### config.mk
export PLATFORM = asap7
export DESIGN_NAME = seq_mono_det_flat
export DESIGN_NICKNAME = d
export VERILOG_FILES = /design/src/rtl/seq_mono_det_if.sv /design/src/rtl/seq_mono_det.sv /design/src/flat_wrapper.sv
export SDC_FILE = /design/constraint.sdc
export NUM_CORES = 1
export LEC_CHECK = 0
export ABC_AREA = 1
export BUFFER_PORTS_ARGS = -buffer_cell BUFx2_ASAP7_75t_R
export CORE_ASPECT_RATIO = 0.8
export CORE_UTILIZATION = 60
export CORNER = WC
export CTS_CLUSTER_DIAMETER = 10
export DETAILED_ROUTE_END_ITERATION = 10
export HOLD_SLACK_MARGIN = 8.0
export PLACE_DENSITY = 0.91
export SETUP_SLACK_MARGIN = 15.0
export SYNTH_ARGS = -nofsm -noshare
export SYNTH_HDL_FRONTEND = slang
export SYNTH_SLANG_ARGS = --single-unit
### constraint.sdc
# times in ps, capacitances in fF
create_clock -name clk -period 550 [get_ports clk]
set_input_delay 27.5 -clock clk [delete_from_list [all_inputs] [get_ports clk]]
set_output_delay 27.5 -clock clk [all_outputs]
set_load 0.5 [all_outputs]
### src/rtl/seq_mono_det_if.sv
// Stream bundle for seq_mono_det: sample strobe/data/mode in, result flag out.
// The hit_cnt signal exists only when SEQ_MONO_HITCNT_EN is defined.
interface seq_mono_det_if #(
   parameter int DATA_W = 4
);
   logic              in_valid;
   logic [DATA_W-1:0] in_data;
   logic [1:0]        mode;
   logic              out_valid;
   logic              out_data;
`ifdef SEQ_MONO_HITCNT_EN
   logic [7:0]        hit_cnt;

   modport master (output in_valid, in_data, mode, input out_valid, out_data, hit_cnt);
   modport slave  (input in_valid, in_data, mode, output out_valid, out_data, hit_cnt);
`else
   modport master (output in_valid, in_data, mode, input out_valid, out_data);
   modport slave  (input in_valid, in_data, mode, output out_valid, out_data);
`endif
endinterface

### src/rtl/seq_mono_det.sv
// Streaming monotonic-run detector: flags every sample whose last RUN_LEN frame samples obey the latched mode.
// Optional per-frame hit counter on bus.hit_cnt when SEQ_MONO_HITCNT_EN is defined.
module seq_mono_det #(
   parameter int DATA_W  = 4,
   parameter int RUN_LEN = 3,
   parameter int FRM_W   = 8
) (
   input logic           clk,
   input logic           rst_n,
   seq_mono_det_if.slave bus
);
   localparam int CNT_W = $clog2(RUN_LEN);
   localparam logic [CNT_W-1:0] RUN_MAX       = CNT_W'(RUN_LEN - 1);
   localparam logic [FRM_W-1:0] POS_LAST_FILL = FRM_W'(RUN_LEN - 1);
   localparam logic [FRM_W-1:0] POS_MAX       = '1;

   localparam logic [1:0] IDLE = 2'd0;
   localparam logic [1:0] FILL = 2'd1;
   localparam logic [1:0] RUN  = 2'd2;

   localparam logic [1:0] MODE_INC    = 2'd0;
   localparam logic [1:0] MODE_DEC    = 2'd1;
   localparam logic [1:0] MODE_EITHER = 2'd2;
   localparam logic [1:0] MODE_EQ     = 2'd3;

   logic [1:0]        state;
   logic [DATA_W-1:0] prev;
   logic [FRM_W-1:0]  pos;
   logic [1:0]        mode_q;
   logic [CNT_W-1:0]  inc_run, dec_run, eq_run;
   logic [CNT_W-1:0]  inc_nxt, dec_nxt, eq_nxt;
   logic              hit;
   logic              emit;
   logic              out_valid_q, out_data_q;

   // NOTE: every always_comb output gets a default first so no path can infer a latch.
   always_comb begin
      inc_nxt = '0;
      dec_nxt = '0;
      eq_nxt  = '0;
      if (bus.in_data > prev)
         inc_nxt = (inc_run == RUN_MAX) ? RUN_MAX : inc_run + CNT_W'(1);
      else if (bus.in_data < prev)
         dec_nxt = (dec_run == RUN_MAX) ? RUN_MAX : dec_run + CNT_W'(1);
      else
         eq_nxt  = (eq_run == RUN_MAX) ? RUN_MAX : eq_run + CNT_W'(1);
   end

   always_comb begin
      hit = 1'b0;
      case (mode_q)
         MODE_INC:    hit = (inc_nxt == RUN_MAX);
         MODE_DEC:    hit = (dec_nxt == RUN_MAX);
         MODE_EITHER: hit = (inc_nxt == RUN_MAX) || (dec_nxt == RUN_MAX);
         MODE_EQ:     hit = (eq_nxt == RUN_MAX);
         default:     hit = 1'b0;
      endcase
   end

   // A sample qualifies once it is at least the RUN_LEN-th of its frame.
   assign emit = bus.in_valid && ((state == RUN) || ((state == FILL) && (pos == POS_LAST_FILL)));

   // NOTE: sequential state uses non-blocking assignments only, so every register sees pre-edge values.
   always_ff @(posedge clk or negedge rst_n) begin
      if (!rst_n) begin
         state       <= IDLE;
         prev        <= '0;
         pos         <= '0;
         mode_q      <= '0;
         inc_run     <= '0;
         dec_run     <= '0;
         eq_run      <= '0;
         out_valid_q <= 1'b0;
         out_data_q  <= 1'b0;
      end else begin
         out_valid_q <= emit;
         out_data_q  <= emit && hit;
         case (state)
            IDLE: begin
               if (bus.in_valid) begin
                  state   <= FILL;
                  prev    <= bus.in_data;
                  pos     <= FRM_W'(1);
                  mode_q  <= bus.mode;
                  inc_run <= '0;
                  dec_run <= '0;
                  eq_run  <= '0;
               end
            end
            FILL, RUN: begin
               if (bus.in_valid) begin
                  prev    <= bus.in_data;
                  inc_run <= inc_nxt;
                  dec_run <= dec_nxt;
                  eq_run  <= eq_nxt;
                  if (pos != POS_MAX)
                     pos <= pos + FRM_W'(1);
                  if ((state == FILL) && (pos == POS_LAST_FILL))
                     state <= RUN;
               end else begin
                  state <= IDLE;
               end
            end
            default: state <= IDLE;
         endcase
      end
   end

   assign bus.out_valid = out_valid_q;
   assign bus.out_data  = out_data_q;

`ifdef SEQ_MONO_HITCNT_EN
   logic [7:0] hit_cnt;

   // Cleared by the first sample of a frame, held between frames.
   always_ff @(posedge clk or negedge rst_n) begin
      if (!rst_n)
         hit_cnt <= '0;
      else if ((state == IDLE) && bus.in_valid)
         hit_cnt <= '0;
      else if (emit && hit && (hit_cnt != 8'hFF))
         hit_cnt <= hit_cnt + 8'd1;
   end

   assign bus.hit_cnt = hit_cnt;
`endif

endmodule

### src/flat_wrapper.sv
// flat-port wrapper written by rule: the top's interface ports become plain ports
module seq_mono_det_flat 
#(
   parameter int DATA_W  = 4,
   parameter int RUN_LEN = 3,
   parameter int FRM_W   = 8
)
  (clk, rst_n, bus_in_valid, bus_in_data, bus_mode, bus_out_valid, bus_out_data);
  seq_mono_det_if #(.DATA_W(DATA_W)) bus_i ();
  input logic clk;
  input logic rst_n;
  input wire logic [$bits(bus_i.in_valid)-1:0] bus_in_valid;
  input wire logic [$bits(bus_i.in_data)-1:0] bus_in_data;
  input wire logic [$bits(bus_i.mode)-1:0] bus_mode;
  output wire logic [$bits(bus_i.out_valid)-1:0] bus_out_valid;
  output wire logic [$bits(bus_i.out_data)-1:0] bus_out_data;
  assign bus_i.in_valid = bus_in_valid;
  assign bus_i.in_data = bus_in_data;
  assign bus_i.mode = bus_mode;
  assign bus_out_valid = bus_i.out_valid;
  assign bus_out_data = bus_i.out_data;
  seq_mono_det #(.DATA_W(DATA_W), .RUN_LEN(RUN_LEN), .FRM_W(FRM_W)) u_core (.clk(clk), .rst_n(rst_n), .bus(bus_i));
endmodule
# After elaboration in Yosys (flattened, before gate mapping)
# Index checks and enable logic that the tools add are counted.
[totals] register_bits=24 in_bits=9 word_cells=71
[op_classes] addsub=4 order_cmp=2 n_eq_ne=17 n_mux=24 reduce_logical=15
[ops] operator="2-bit two-way mux" count=15
[ops] operator="8-bit two-way mux" count=3
[ops] operator="2-bit == test (second input constant)" count=9
[ops] operator="2-bit one-hot mux with 2 select lines" count=4
[ops] operator="8-bit one-hot mux with 2 select lines" count=1
[ops] operator="8-bit by 1-bit adder with 8-bit output (second input constant)" count=1
[ops] operator="8-bit by 2-bit == test with 1-bit output (second input constant)" count=1
[ops] operator="8-bit != test (second input constant)" count=1
[ops] operator="2-bit by 1-bit adder with 2-bit output (second input constant)" count=3
[ops] operator="2-bit AND reduction" count=3
[ops] operator="2-bit by 1-bit == test with 1-bit output (second input constant)" count=2
[ops] operator="4-bit greater-than comparator" count=1
[ops] operator="2-bit zero test" count=2
[ops] operator="4-bit less-than comparator" count=1
[ops] operator="2-bit != test (second input constant)" count=2
[ops] operator="1-bit one-hot mux with 4 select lines" count=1
[ops] operator="4-bit AND reduction" count=1
[ops] operator="1-bit logical AND" count=3
[ops] operator="3-bit by 2-bit != test with 1-bit output (second input constant)" count=1
[ops] operator="3-bit AND reduction" count=1
[ops] operator="3-bit OR reduction" count=1
[ops] operator="1-bit logical OR" count=2
[ops] operator="2-bit by 1-bit != test with 1-bit output (second input constant)" count=1
[ops] operator="2-bit nonzero test" count=1
[ops] operator="2-bit OR reduction" count=1

# Logic depth before layout (Yosys ltp)
# Gate-level depths: netlist of run 1.
[depth] depth_word=8 ltp_mapped=8 ltp_nobuf=8

# Worst setup path after synthesis of run 1
# Ideal clock, no wire load.
[synth_timing] path_kind="register -> register" start="reg u_core.pos[1]" end="reg u_core.pos[1]" setup_ps=40.1 arrival_ps=354.9 t_required_ps=509.9 slack_ps=155.0 path_stages_with_launch=9 n_path_buf=1 synth_period_minus_slack_ps=395.0 cell_sequence="DFFASRHQNx1 > NOR2x2 > AND3x4 > NAND2x2 > NOR2x2 > AOI21x1 > BUFx6f > NAND2x1 > OAI21x1"
[synth_between] elab_chain_len=4
[synth_rtl] element="start: declaration" line="seq_mono_det.sv:28" source="logic [FRM_W-1:0] pos;"
[synth_rtl] element="start signal: assignment" line="seq_mono_det.sv:97" source="pos <= pos + FRM_W'(1);"
[synth_rtl] element="8-bit by 1-bit adder with 8-bit output" line="seq_mono_det.sv:97"
[synth_rtl] element="8-bit two-way mux" line="seq_mono_det.sv:96" source="if (pos != POS_MAX)"
[synth_rtl] element="8-bit two-way mux" line="seq_mono_det.sv:91" source="if (bus.in_valid) begin"
[synth_rtl] element="8-bit one-hot mux with 2 select lines" line="seq_mono_det.sv:78" source="case (state)"
# Several ways; a longest one is shown, not always the timed one. The select of a mux whose other input is x is not followed.
# A chain may end at the register's enable or synchronous reset.

# Final worst setup path of run 1
[layout_timing] start="reg u_core.pos[1]" end="reg u_core.pos[0]"
[layout_between] elab_chain_len=3
[layout_rtl] element="8-bit != test" line="seq_mono_det.sv:96"
[layout_rtl] element="2-bit by 1-bit != test with 1-bit output (no line)"
[layout_rtl] element="4-bit AND reduction (no line)"
# Every way passes these cells.

==> results of run 1 <==
[where the power goes]
part	total (mW)	switching, mW	internal, mW
registers	0.0369	0.00482	0.0321
logic	0.0288	0.0160	0.0126
clock network	0.0207	0.0115	0.00919
total	0.0865	0.0324	0.0539
[per-layer routing]
layer | vias to the layer above | track usage, %
M5 | 0 | 1.10
M7 | - | 0
M2 | 785 | 14.5
M1 | 577 | -
M4 | 8 | 2.07
M6 | 0 | 0
M3 | 71 | 15.4
[stage by stage]
step | instance area, um2 | setup slack [ps] | power (mW) | hold WS [ps] | utilization, %
after floorplan | 23.3 | 155 | 0.0617 | -0.748 | -
after global placement | 24.9 | 106 | 0.0649 | 63.2 | 72.0
after detailed placement | 24.9 | 91.5 | 0.0657 | 63.5 | 72.0
after CTS | 26.0 | 84.5 | 0.0870 | 11.4 | 75.0
after global routing | 26.0 | 68.6 | 0.0899 | 10.6 | 75.0
final | 26.0 | 85.2 | 0.0865 | 15.4 | 75.0
[flip-flops by register name, summed over array words and instances, names as in the netlist]
name	count
u_core.bus.out_valid	1
u_core.state	2
u_core.dec_run	2
u_core.inc_run	2
u_core.eq_run	2
u_core.mode_q	2
u_core.bus.out_data	1
u_core.pos	8
u_core.prev	4
[Yosys cell counts]
| cell | number |
|---|---|
| AND2x2_ASAP7_75t_R | 7 |
| AND3x1_ASAP7_75t_R | 1 |
| AND3x4_ASAP7_75t_R | 1 |
| AND4x1_ASAP7_75t_R | 2 |
| AO21x1_ASAP7_75t_R | 10 |
| AO22x1_ASAP7_75t_R | 1 |
| AOI21x1_ASAP7_75t_R | 7 |
| BUFx2_ASAP7_75t_R | 1 |
| BUFx4f_ASAP7_75t_R | 1 |
| BUFx6f_ASAP7_75t_R | 1 |
| DFFASRHQNx1_ASAP7_75t_R | 24 |
| INVx1_ASAP7_75t_R | 21 |
| INVx2_ASAP7_75t_R | 2 |
| INVx3_ASAP7_75t_R | 1 |
| NAND2x1_ASAP7_75t_R | 21 |
| NAND2x2_ASAP7_75t_R | 2 |
| NAND3x1_ASAP7_75t_R | 4 |
| NOR2x1_ASAP7_75t_R | 15 |
| NOR2x2_ASAP7_75t_R | 2 |
| NOR3x1_ASAP7_75t_R | 1 |
| OA211x2_ASAP7_75t_R | 1 |
| OA21x2_ASAP7_75t_R | 6 |
| OAI21x1_ASAP7_75t_R | 11 |
| OAI22x1_ASAP7_75t_R | 5 |
| OR3x1_ASAP7_75t_R | 3 |
| TIEHIx1_ASAP7_75t_R | 1 |
| XNOR2x2_ASAP7_75t_R | 4 |
| XOR2x2_ASAP7_75t_R | 4 |
[placed cells by master, fill, tap and decap left out, drive strengths merged]
cell type	n
AND2	7
AND3	2
NOR2	17
TIEHI	24
AO22	1
XNOR2	4
NOR3	1
OA211	1
AOI21	7
BUF	24
AND4	2
DFFASRHQN	24
OA21	6
NAND2	23
AO21	10
OR3	3
NAND3	4
XOR2	4
OAI22	5
OAI21	11
INV	24
[kinds of logic (layout without fill, tap and decap cells)]
group | Yosys count | after routing
AND/OR/NAND/NOR | 59 | 59
AO/OA/AOI/OAI | 41 | 41
buffers and inverters | 27 | 48
flip-flops | 24 | 24
XOR/XNOR | 8 | 8
other | 1 | 24
[cell type report]
cell class                 instances  area (um2)
tap                               38        1.11
clock buffer                       4       0.394
fill                             173        8.66
inverter                          24        1.11
sequential                        24        9.10
timing repair buffer              20        1.46
tie                               24        1.05
multi-input combinational        108        11.8
[timing repair]
action                                  in CTS  in global routing
hold endpoints to repair                    32                  0
hold buffers                                 9                  0
endpoints found under the setup margin       0                  0
[worst max-delay path, delay by kind of cell, from the launching register on]
kind	cells	cell delay, ps
and+or+nand+nor	5	169
AOI/OAI and AO/OA	2	141
DFF	1	127
[how the worst max path moves through the flow]
stage               slack, ps  cells after the start           from            end
floorplan                 155                      8  u_core.pos[1]  u_core.pos[1]
global placement          106                      7  u_core.pos[1]  u_core.pos[0]
detailed placement         91                      7  u_core.pos[1]  u_core.pos[0]
CTS                        84                      7  u_core.pos[1]  u_core.pos[0]
global route               69                      7  u_core.pos[1]  u_core.pos[0]
finish                     85                      7  u_core.pos[1]  u_core.pos[0]
==> results.toml, run 1 <==
[floorplan]
num_io_pins = 11
starting_utilization_of_the_core_area_pct = 64.5
die_ar_um2 = 65.8
die_span_y_um = 7.46
num_rows = 19
core_area_um2 = 34.6
die-width_um = 8.82

[critical_path]
timing.critical_path.from_type = "register"
r2r_slack_ps = 85
cp_data_arrival_time_ps = 510
critical_path_peak_fanout = 12
end_kind = "register"
worst_path_largest_cell_delay_ps = 127
crit_type = "register to register"
rr_worst_depth = 7
crit_path_top_delay_cell = "DFFASRHQNx1_ASAP7_75t_R"
timing.critical_path.mode_cell = "NOR2x2_ASAP7_75t_R"
critical_path.reg2reg.endpoint = "u_core.pos[0]"
cp_data_required_time_ps = 595
timing.rr.start = "u_core.pos[1]"
worstPathCellList = "NOR2x2 > AND3x4 > NAND2x2 > NOR2x2 > AOI21x1 > OAI21x1 > NAND2x1"

[sta]
remaining_max_slew_budget_at_the_tightest_pin_pct = 39.6
fin_crit_sh_pct = 84.5
post-route-min-period_ps = 465
tightest_slew_ps = 193
setup-violations-final = 0
achievable-frequency_ghz = 2.15
rsz_0062_raised_after_global_routing = "false"
clock_skew_ps = 7.36
setup_tns_ps = 0
final-hold-violation-count = 0
final_number_of_max_transition_violations = 0

[routing]
route.vias.total = 1441
drt_iter0_markers = 21
detailroute.wirelength.m4_um = 30
drt-pass1-iter-count = 3
remaining_drc_errors = 0
maxUsedRoutingLayer = "M5"
m3WireLength_um = 182
detail_route.vias_per_cell = 5.95
routed_wl_um = 341
routedWlPerCell_um = 1.41
detail-route-antenna-nets = 0
wl_m2_um = 121

[pwr]
total_power_divided_by_cell_area_mw_per_mm2 = 3330
power.ir.vdd_worst_uv = 1470
leakage_power_total_nw = 244

[synth]
synth_area_per_cell_um2 = 0.140
synth_compound_gate_area_share_pct = 20.4
synth.top_cell.area_share_pct = 40.7
seq_area_frac_synth_pct = 40.7
synth-adder-area-share_pct = 0
synth-xor-area-share_pct = 5.74
netlist_top_cells_area = "DFFASRHQNx1_ASAP7_75t_R 41%, NAND2x1_ASAP7_75t_R 8.2%, NOR2x1_ASAP7_75t_R 5.9%, OAI21x1_ASAP7_75t_R 5.7%, INVx1_ASAP7_75t_R 4.1%"
number_of_register_bits_inferred_by_synthesis = 24
post_synth_inst_count = 160
synth_simple_gate_area_share_pct = 26.4
yosys.cell_types.count = 28
synth_comb_area_leader = "simple AND/OR/NAND/NOR gates"
yosys_warnings = 1
netlist_area_um2 = 22.3
synth_area_leader_cell = "DFFASRHQNx1_ASAP7_75t_R"

[place]
io_buffers = 10
gp_congestion = 0.517
numPlacedInstances = 229
dpl_hpwl_um = 269

[clock_network]
clock_path_buffers = 2
post-cts-setup-buffer-count = 0
numCtsBuffers = 3
cts.clk_slew.worst_paths_ps = 59
ctsHtreeMaxLevel = 1
insertion_delay_ps = 72
cts_resized = 0
tritoncts_num_sinks = 24
tritoncts = "done"
cts-root-buf = "BUFx2_ASAP7_75t_R"

[global_routing]
grt_first_pass_wirelength_um = 604
grt_pass1_vias = 1420
grt_remaining_overflow = 0
pin_count_of_the_biggest_net_entering_global_routing = 25
global_routing_usage_summed_across_all_routing_layers_pct = 6.85

[final_layout]
post_route_cells_drive_above_1_share_pct = 26.5
nets = 214
area.growth.synth_to_final_pct = 16.3
insertedDiodeCount = 0
final_cells = 242

[min_path]
hold_path_class = "input pin to register"
worst_hold_startpoint = "bus_in_data[2]"
holdPathStages = 3
hold_path_end = "u_core.prev[2]"

[run_status]
outcome = "finished, final reports clean"

[job]
drv.max_cap_violation_count = 0
Note: power is estimated with default switching activity, not from simulation.
==> run 2, diff against run 1 <==
clock period = 430 ps   (was 550 ps; I/O delays follow)
==> run 2 against run 1 <==
Core utilization grew 3.2 points. Cell area grew 4.2%. Worst hold slack gained 2.3 ps. Total power grew 27%. Final cell count grew 5.8%. Clock skew grew 2.4 ps. Largest power group unchanged. Flip-flop and latch count is the same. Combinational power grew 43%.
==> results.toml, run 2 (synthesized netlist as in run 1, its figures left out) <==
[pwr]
power.ir.vdd_worst_uv = 1750
leakage_power_total_nw = 261
total_power_divided_by_cell_area_mw_per_mm2 = 4060

[critical_path]
critical_path_peak_fanout = 12
cp_data_required_time_ps = 475
rr_worst_depth = 8
end_kind = "register"
crit_type = "register to register"
cp_data_arrival_time_ps = 447
timing.critical_path.from_type = "register"

[place]
gp_congestion = 0.515
io_buffers = 10
numPlacedInstances = 233
dpl_cell_area_um2 = 25.2
dpl_hpwl_um = 278

[min_path]
holdPathStages = 4
hold_path_class = "input pin to register"

[sta]
rsz_0062_raised_after_global_routing = "false"
setup-violations-final = 0
final-hold-violation-count = 0
clock_skew_ps = 9.75
achievable-frequency_ghz = 2.49
post-route-min-period_ps = 402
remaining_max_slew_budget_at_the_tightest_pin_pct = 50.7
tightest_slew_ps = 158
final_number_of_max_transition_violations = 0
setup_tns_ps = 0
fin_crit_sh_pct = 93.5

[final_layout]
insertedDiodeCount = 0
nets = 228
final_cells = 256
post_route_cells_drive_above_1_share_pct = 32.1
area.growth.synth_to_final_pct = 21.1
mostFrequentLayoutCells = "35 x BUFx2_ASAP7_75t_R, 24 x DFFASRHQNx1_ASAP7_75t_R, 24 x TIEHIx1_ASAP7_75t_R"
mostFrequentLayoutCell = "BUFx2_ASAP7_75t_R"
largest_registers = "u_core.pos x8, u_core.prev x4"
max_flop_register = "u_core.pos"
largest_register_ff_count = 8
fin_area_um2 = 27.1
final_core_utilization_pct = 78.1

[global_routing]
pin_count_of_the_biggest_net_entering_global_routing = 25
grt_first_pass_wirelength_um = 633
grt_pass1_vias = 1483
grt_remaining_overflow = 0
global_routing_usage_summed_across_all_routing_layers_pct = 7.21

[routing]
routedWlPerCell_um = 1.44
drt_iter0_markers = 16
route.vias.total = 1538
remaining_drc_errors = 0
detail-route-antenna-nets = 0
detail_route.vias_per_cell = 6.01
drt-pass1-iter-count = 2
routed_wl_um = 368

[floorplan]
die_ar_um2 = 65.8
die-width_um = 8.82
die_span_y_um = 7.46
num_rows = 19
starting_utilization_of_the_core_area_pct = 64.5
core_area_um2 = 34.6
num_io_pins = 11

[clock_network]
tritoncts_num_sinks = 24
clock_path_buffers = 2
cts-root-buf = "BUFx2_ASAP7_75t_R"
cts.clk_slew.worst_paths_ps = 67
insertion_delay_ps = 74
ctsHtreeMaxLevel = 1
tritoncts = "done"
numCtsBuffers = 3

[run_status]
outcome = "finished, final reports clean"

[job]
drv.max_cap_violation_count = 0
run 2: power by group:
part | leakage [nW] | internal (mW) | total [mW] | switching, mW
sequential | 49.7 | 0.0410 | 0.0464 | 0.00532
combinational | 208 | 0.0183 | 0.0411 | 0.0226
clock | 3.89 | 0.00650 | 0.0222 | 0.0157
run 2: worst max-delay path: stages, from the launching register on:
cell,delay [ps]
DFFASRHQNx1_ASAP7_75t_R,114
NOR2x2_ASAP7_75t_R,37
AND3x4_ASAP7_75t_R,51
NAND2x2_ASAP7_75t_R,24
NOR2x2_ASAP7_75t_R,24
AOI21x1_ASAP7_75t_R,21
BUFx5_ASAP7_75t_R,51
OAI21x1_ASAP7_75t_R,26
NAND2x1_ASAP7_75t_R,21
run 2: cell type report:
class	count	area (um2)
tie cells	24	1.05
fillers	169	7.57
multi-input cells	108	11.9
repair buffers	34	2.54
clock inverters	1	0.0729
inverters	24	1.11
clock buffers	3	0.219
well taps	38	1.11
flip-flops and latches	24	9.10
run 2: through the flow:
step	power, mW	worst slack [ps]	hold slack (ps)
floorplan	0.0788	35.0	-6.75
global placement	0.0840	34.0	57.0
detailed placement	0.0851	20.7	57.6
CTS	0.108	21.6	8.57
global route	0.114	13.8	15.2
finish	0.110	27.8	17.7
run 2: per-layer routing:
metal	global-route usage, %	vias to the layer above	routed length [um]
M4	2.07	6	27
M2	15.7	850	132
M6	0	0	0
M5	1.29	0	6
M3	15.8	77	201
M1	-	605	-
M7	0	-	0
run 2: final timing paths:
kind / from / to / slack (ps)
min: bus_in_valid / u_core.eq_run[1] / 18
max in group asynchronous: rst_n / u_core.pos[0] / 352
max: u_core.pos[1] / u_core.pos[0] / 28
min reg2reg: u_core.inc_run[0] / u_core.inc_run[0] / 91
min in group asynchronous: rst_n / u_core.dec_run[1] / 30
max reg2reg: u_core.pos[1] / u_core.pos[0] / 28
run 2: repair_timing:
action / 4_1_cts / 5_1_grt
resized for setup: 2 / 2
hold buffers: 13 / 2
endpoints found under the setup margin: 4 / 5
setup buffers: 1 / 3
endpoints found under the hold margin: 33 / 2
==> run 3, diff against run 2 <==
CORE_UTILIZATION = 35   (was 60)
PLACE_DENSITY = 0.63   (was 0.91)
==> run 3 against run 2 <==
Critical path depth did not move. Core utilization fell by 34 points. Clock skew fell by 0.13 ps. Final cell count rose by 5.1%. Total power fell by 1.2%. Cell area rose by 0.59%. Worst setup slack improved by 6.8 ps. Non-clock buffer count fell by 1. Critical endpoint unchanged. Largest cell class unchanged. Largest power group unchanged.
==> results.toml, run 3 (synthesized netlist as in run 1, its figures left out) <==
[global_routing]
grt_remaining_overflow = 0
grt_pass1_vias = 1319
grt_first_pass_wirelength_um = 593
global_routing_usage_summed_across_all_routing_layers_pct = 4.53
pin_count_of_the_biggest_net_entering_global_routing = 25

[floorplan]
die_span_y_um = 9.15
num_io_pins = 11
core_area_um2 = 62.2
die-width_um = 10.9
num_rows = 26
starting_utilization_of_the_core_area_pct = 35.9
die_ar_um2 = 100

[pwr]
total_power_divided_by_cell_area_mw_per_mm2 = 3980
leakage_power_total_nw = 256
fin_total_pwr_mw = 0.108
power.ir.vdd_worst_uv = 1100

[sta]
tightest_slew_ps = 168
final-hold-violation-count = 0
setup-violations-final = 0
finalWorstSetupSlack_ps = 34.6
post-route-min-period_ps = 395
fin_crit_sh_pct = 92.0
achievable-frequency_ghz = 2.53
final_number_of_max_transition_violations = 0
setup_tns_ps = 0
remaining_max_slew_budget_at_the_tightest_pin_pct = 47.4
clock_skew_ps = 9.62
rsz_0062_raised_after_global_routing = "false"

[critical_path]
timing.rr.start = "u_core.pos[1]"
critical_path.endpoint = "u_core.pos[0]"
end_kind = "register"
critical_path_peak_fanout = 7
timing.critical_path.from_type = "register"
crit_path_top_delay_cell = "DFFASRHQNx1_ASAP7_75t_R"
crit_start = "u_core.pos[1]"
r2r_slack_ps = 35
critical_path.reg2reg.endpoint = "u_core.pos[0]"
cp_data_required_time_ps = 487
cp_data_arrival_time_ps = 453
worst_path_largest_cell_delay_ps = 115
worstPathCellList = "NOR2x2 > AND3x4 > NAND2x2 > NOR2x2 > AOI21x1 > BUFx2 > OAI21x1 > NAND2x1"
timing.critical_path.mode_cell = "NOR2x2_ASAP7_75t_R"
rr_worst_depth = 8
crit_type = "register to register"

[clock_network]
tritoncts = "done"
insertion_delay_ps = 75
tritoncts_num_sinks = 24
cts_resized = 0
numCtsBuffers = 3
ctsHtreeMaxLevel = 1
clock_path_buffers = 2
cts-root-buf = "BUFx2_ASAP7_75t_R"
cts.clk_slew.worst_paths_ps = 68

[routing]
routed_wl_um = 332
routedWlPerCell_um = 1.23
drt-pass1-iter-count = 3
remaining_drc_errors = 0
drt_iter0_markers = 7
detail_route.vias_per_cell = 5.38
route.vias.total = 1446
detail-route-antenna-nets = 0

[place]
io_buffers = 10
dpl_hpwl_um = 262
numPlacedInstances = 250
gp_congestion = 0.498
pre_cts_ws_ps = 25.8
dpl_cell_area_um2 = 25.8

[final_layout]
largest_register_ff_count = 8
final_cells = 269
nets = 227
fill_cell_total_of_the_finished_layout = 332
largest_registers = "u_core.pos x8, u_core.prev x4"
insertedDiodeCount = 0
mostFrequentLayoutCell = "BUFx2_ASAP7_75t_R"
multiInputGateArea_um2 = 11.8
area.growth.synth_to_final_pct = 21.9
layout.area.seq_um2 = 9.10
mostFrequentLayoutCells = "36 x BUFx2_ASAP7_75t_R, 24 x DFFASRHQNx1_ASAP7_75t_R, 24 x TIEHIx1_ASAP7_75t_R"
max_flop_register = "u_core.pos"
fin_area_um2 = 27.2
post_route_cells_drive_above_1_share_pct = 30.9

[min_path]
hold_path_class = "input pin to asynchronous set/reset pin"

[run_status]
outcome = "finished, final reports clean"

[job]
drv.max_cap_violation_count = 0
run 3: cell types whose count changed in the layout (fill, tap and decap cells not counted), sizes merged:
cell / change
BUF: -1
run 3: critical path, delay by kind of cell, from the launching register on:
family	cells	cell delay, ps
AO/OA/AOI/OAI	2	51
AND/OR/NAND/NOR	5	154
buffers and inverters	1	56
flip-flops	1	115
run 3: routing by layer:
metal | routed length, um | GRT usage [%] | vias up
M1 | - | - | 603
M2 | 156 | 11.9 | 795
M3 | 145 | 7.73 | 44
M4 | 25 | 1.63 | 4
M5 | 4 | 0.910 | 0
M6 | 0 | 0 | 0
M7 | 0 | 0 | -
run 3: cell type report:
class	count	share of cell area, %
Clock buffer	3	0.803
Inverter	24	4.07
Tie cell	24	3.86
Timing Repair Buffer	33	8.84
Sequential cell	24	33.4
Clock inverter	1	0.268
Tap cell	52	5.57
Multi-Input combinational cell	108	43.2
run 3: per-stage QoR:
stage               hold WS [ps]  util (%)
floorplan                  -6.75         -
global placement            60.6      41.6
detailed placement          62.0      41.6
CTS                         8.51      43.7
global route                11.5      43.8
finish                      9.29      43.8
run 3: worst min-delay path by stage:
stage,from,end,slack (ps)
6_report,rst_n,u_core.pos[5],9
2_1_floorplan,rst_n,u_core.bus.out_data,-7
3_3_place_gp,rst_n,u_core.pos[5],61
4_1_cts,rst_n,u_core.pos[3],9
3_5_place_dp,rst_n,u_core.pos[5],62
5_1_grt,rst_n,u_core.pos[3],11
run 3: repair_timing:
| item | in CTS | in global routing |
|---|---|---|
| endpoints found under the hold margin | 34 | 0 |
| hold buffers | 14 | 0 |
| setup buffers | 0 | 1 |
| endpoints found under the setup margin | 0 | 6 |
run 3: power by group:
part | switching [mW] | total [mW] | internal [mW]
clock network | 0.0160 | 0.0225 | 0.00651
registers | 0.00524 | 0.0463 | 0.0410
logic | 0.0215 | 0.0396 | 0.0178
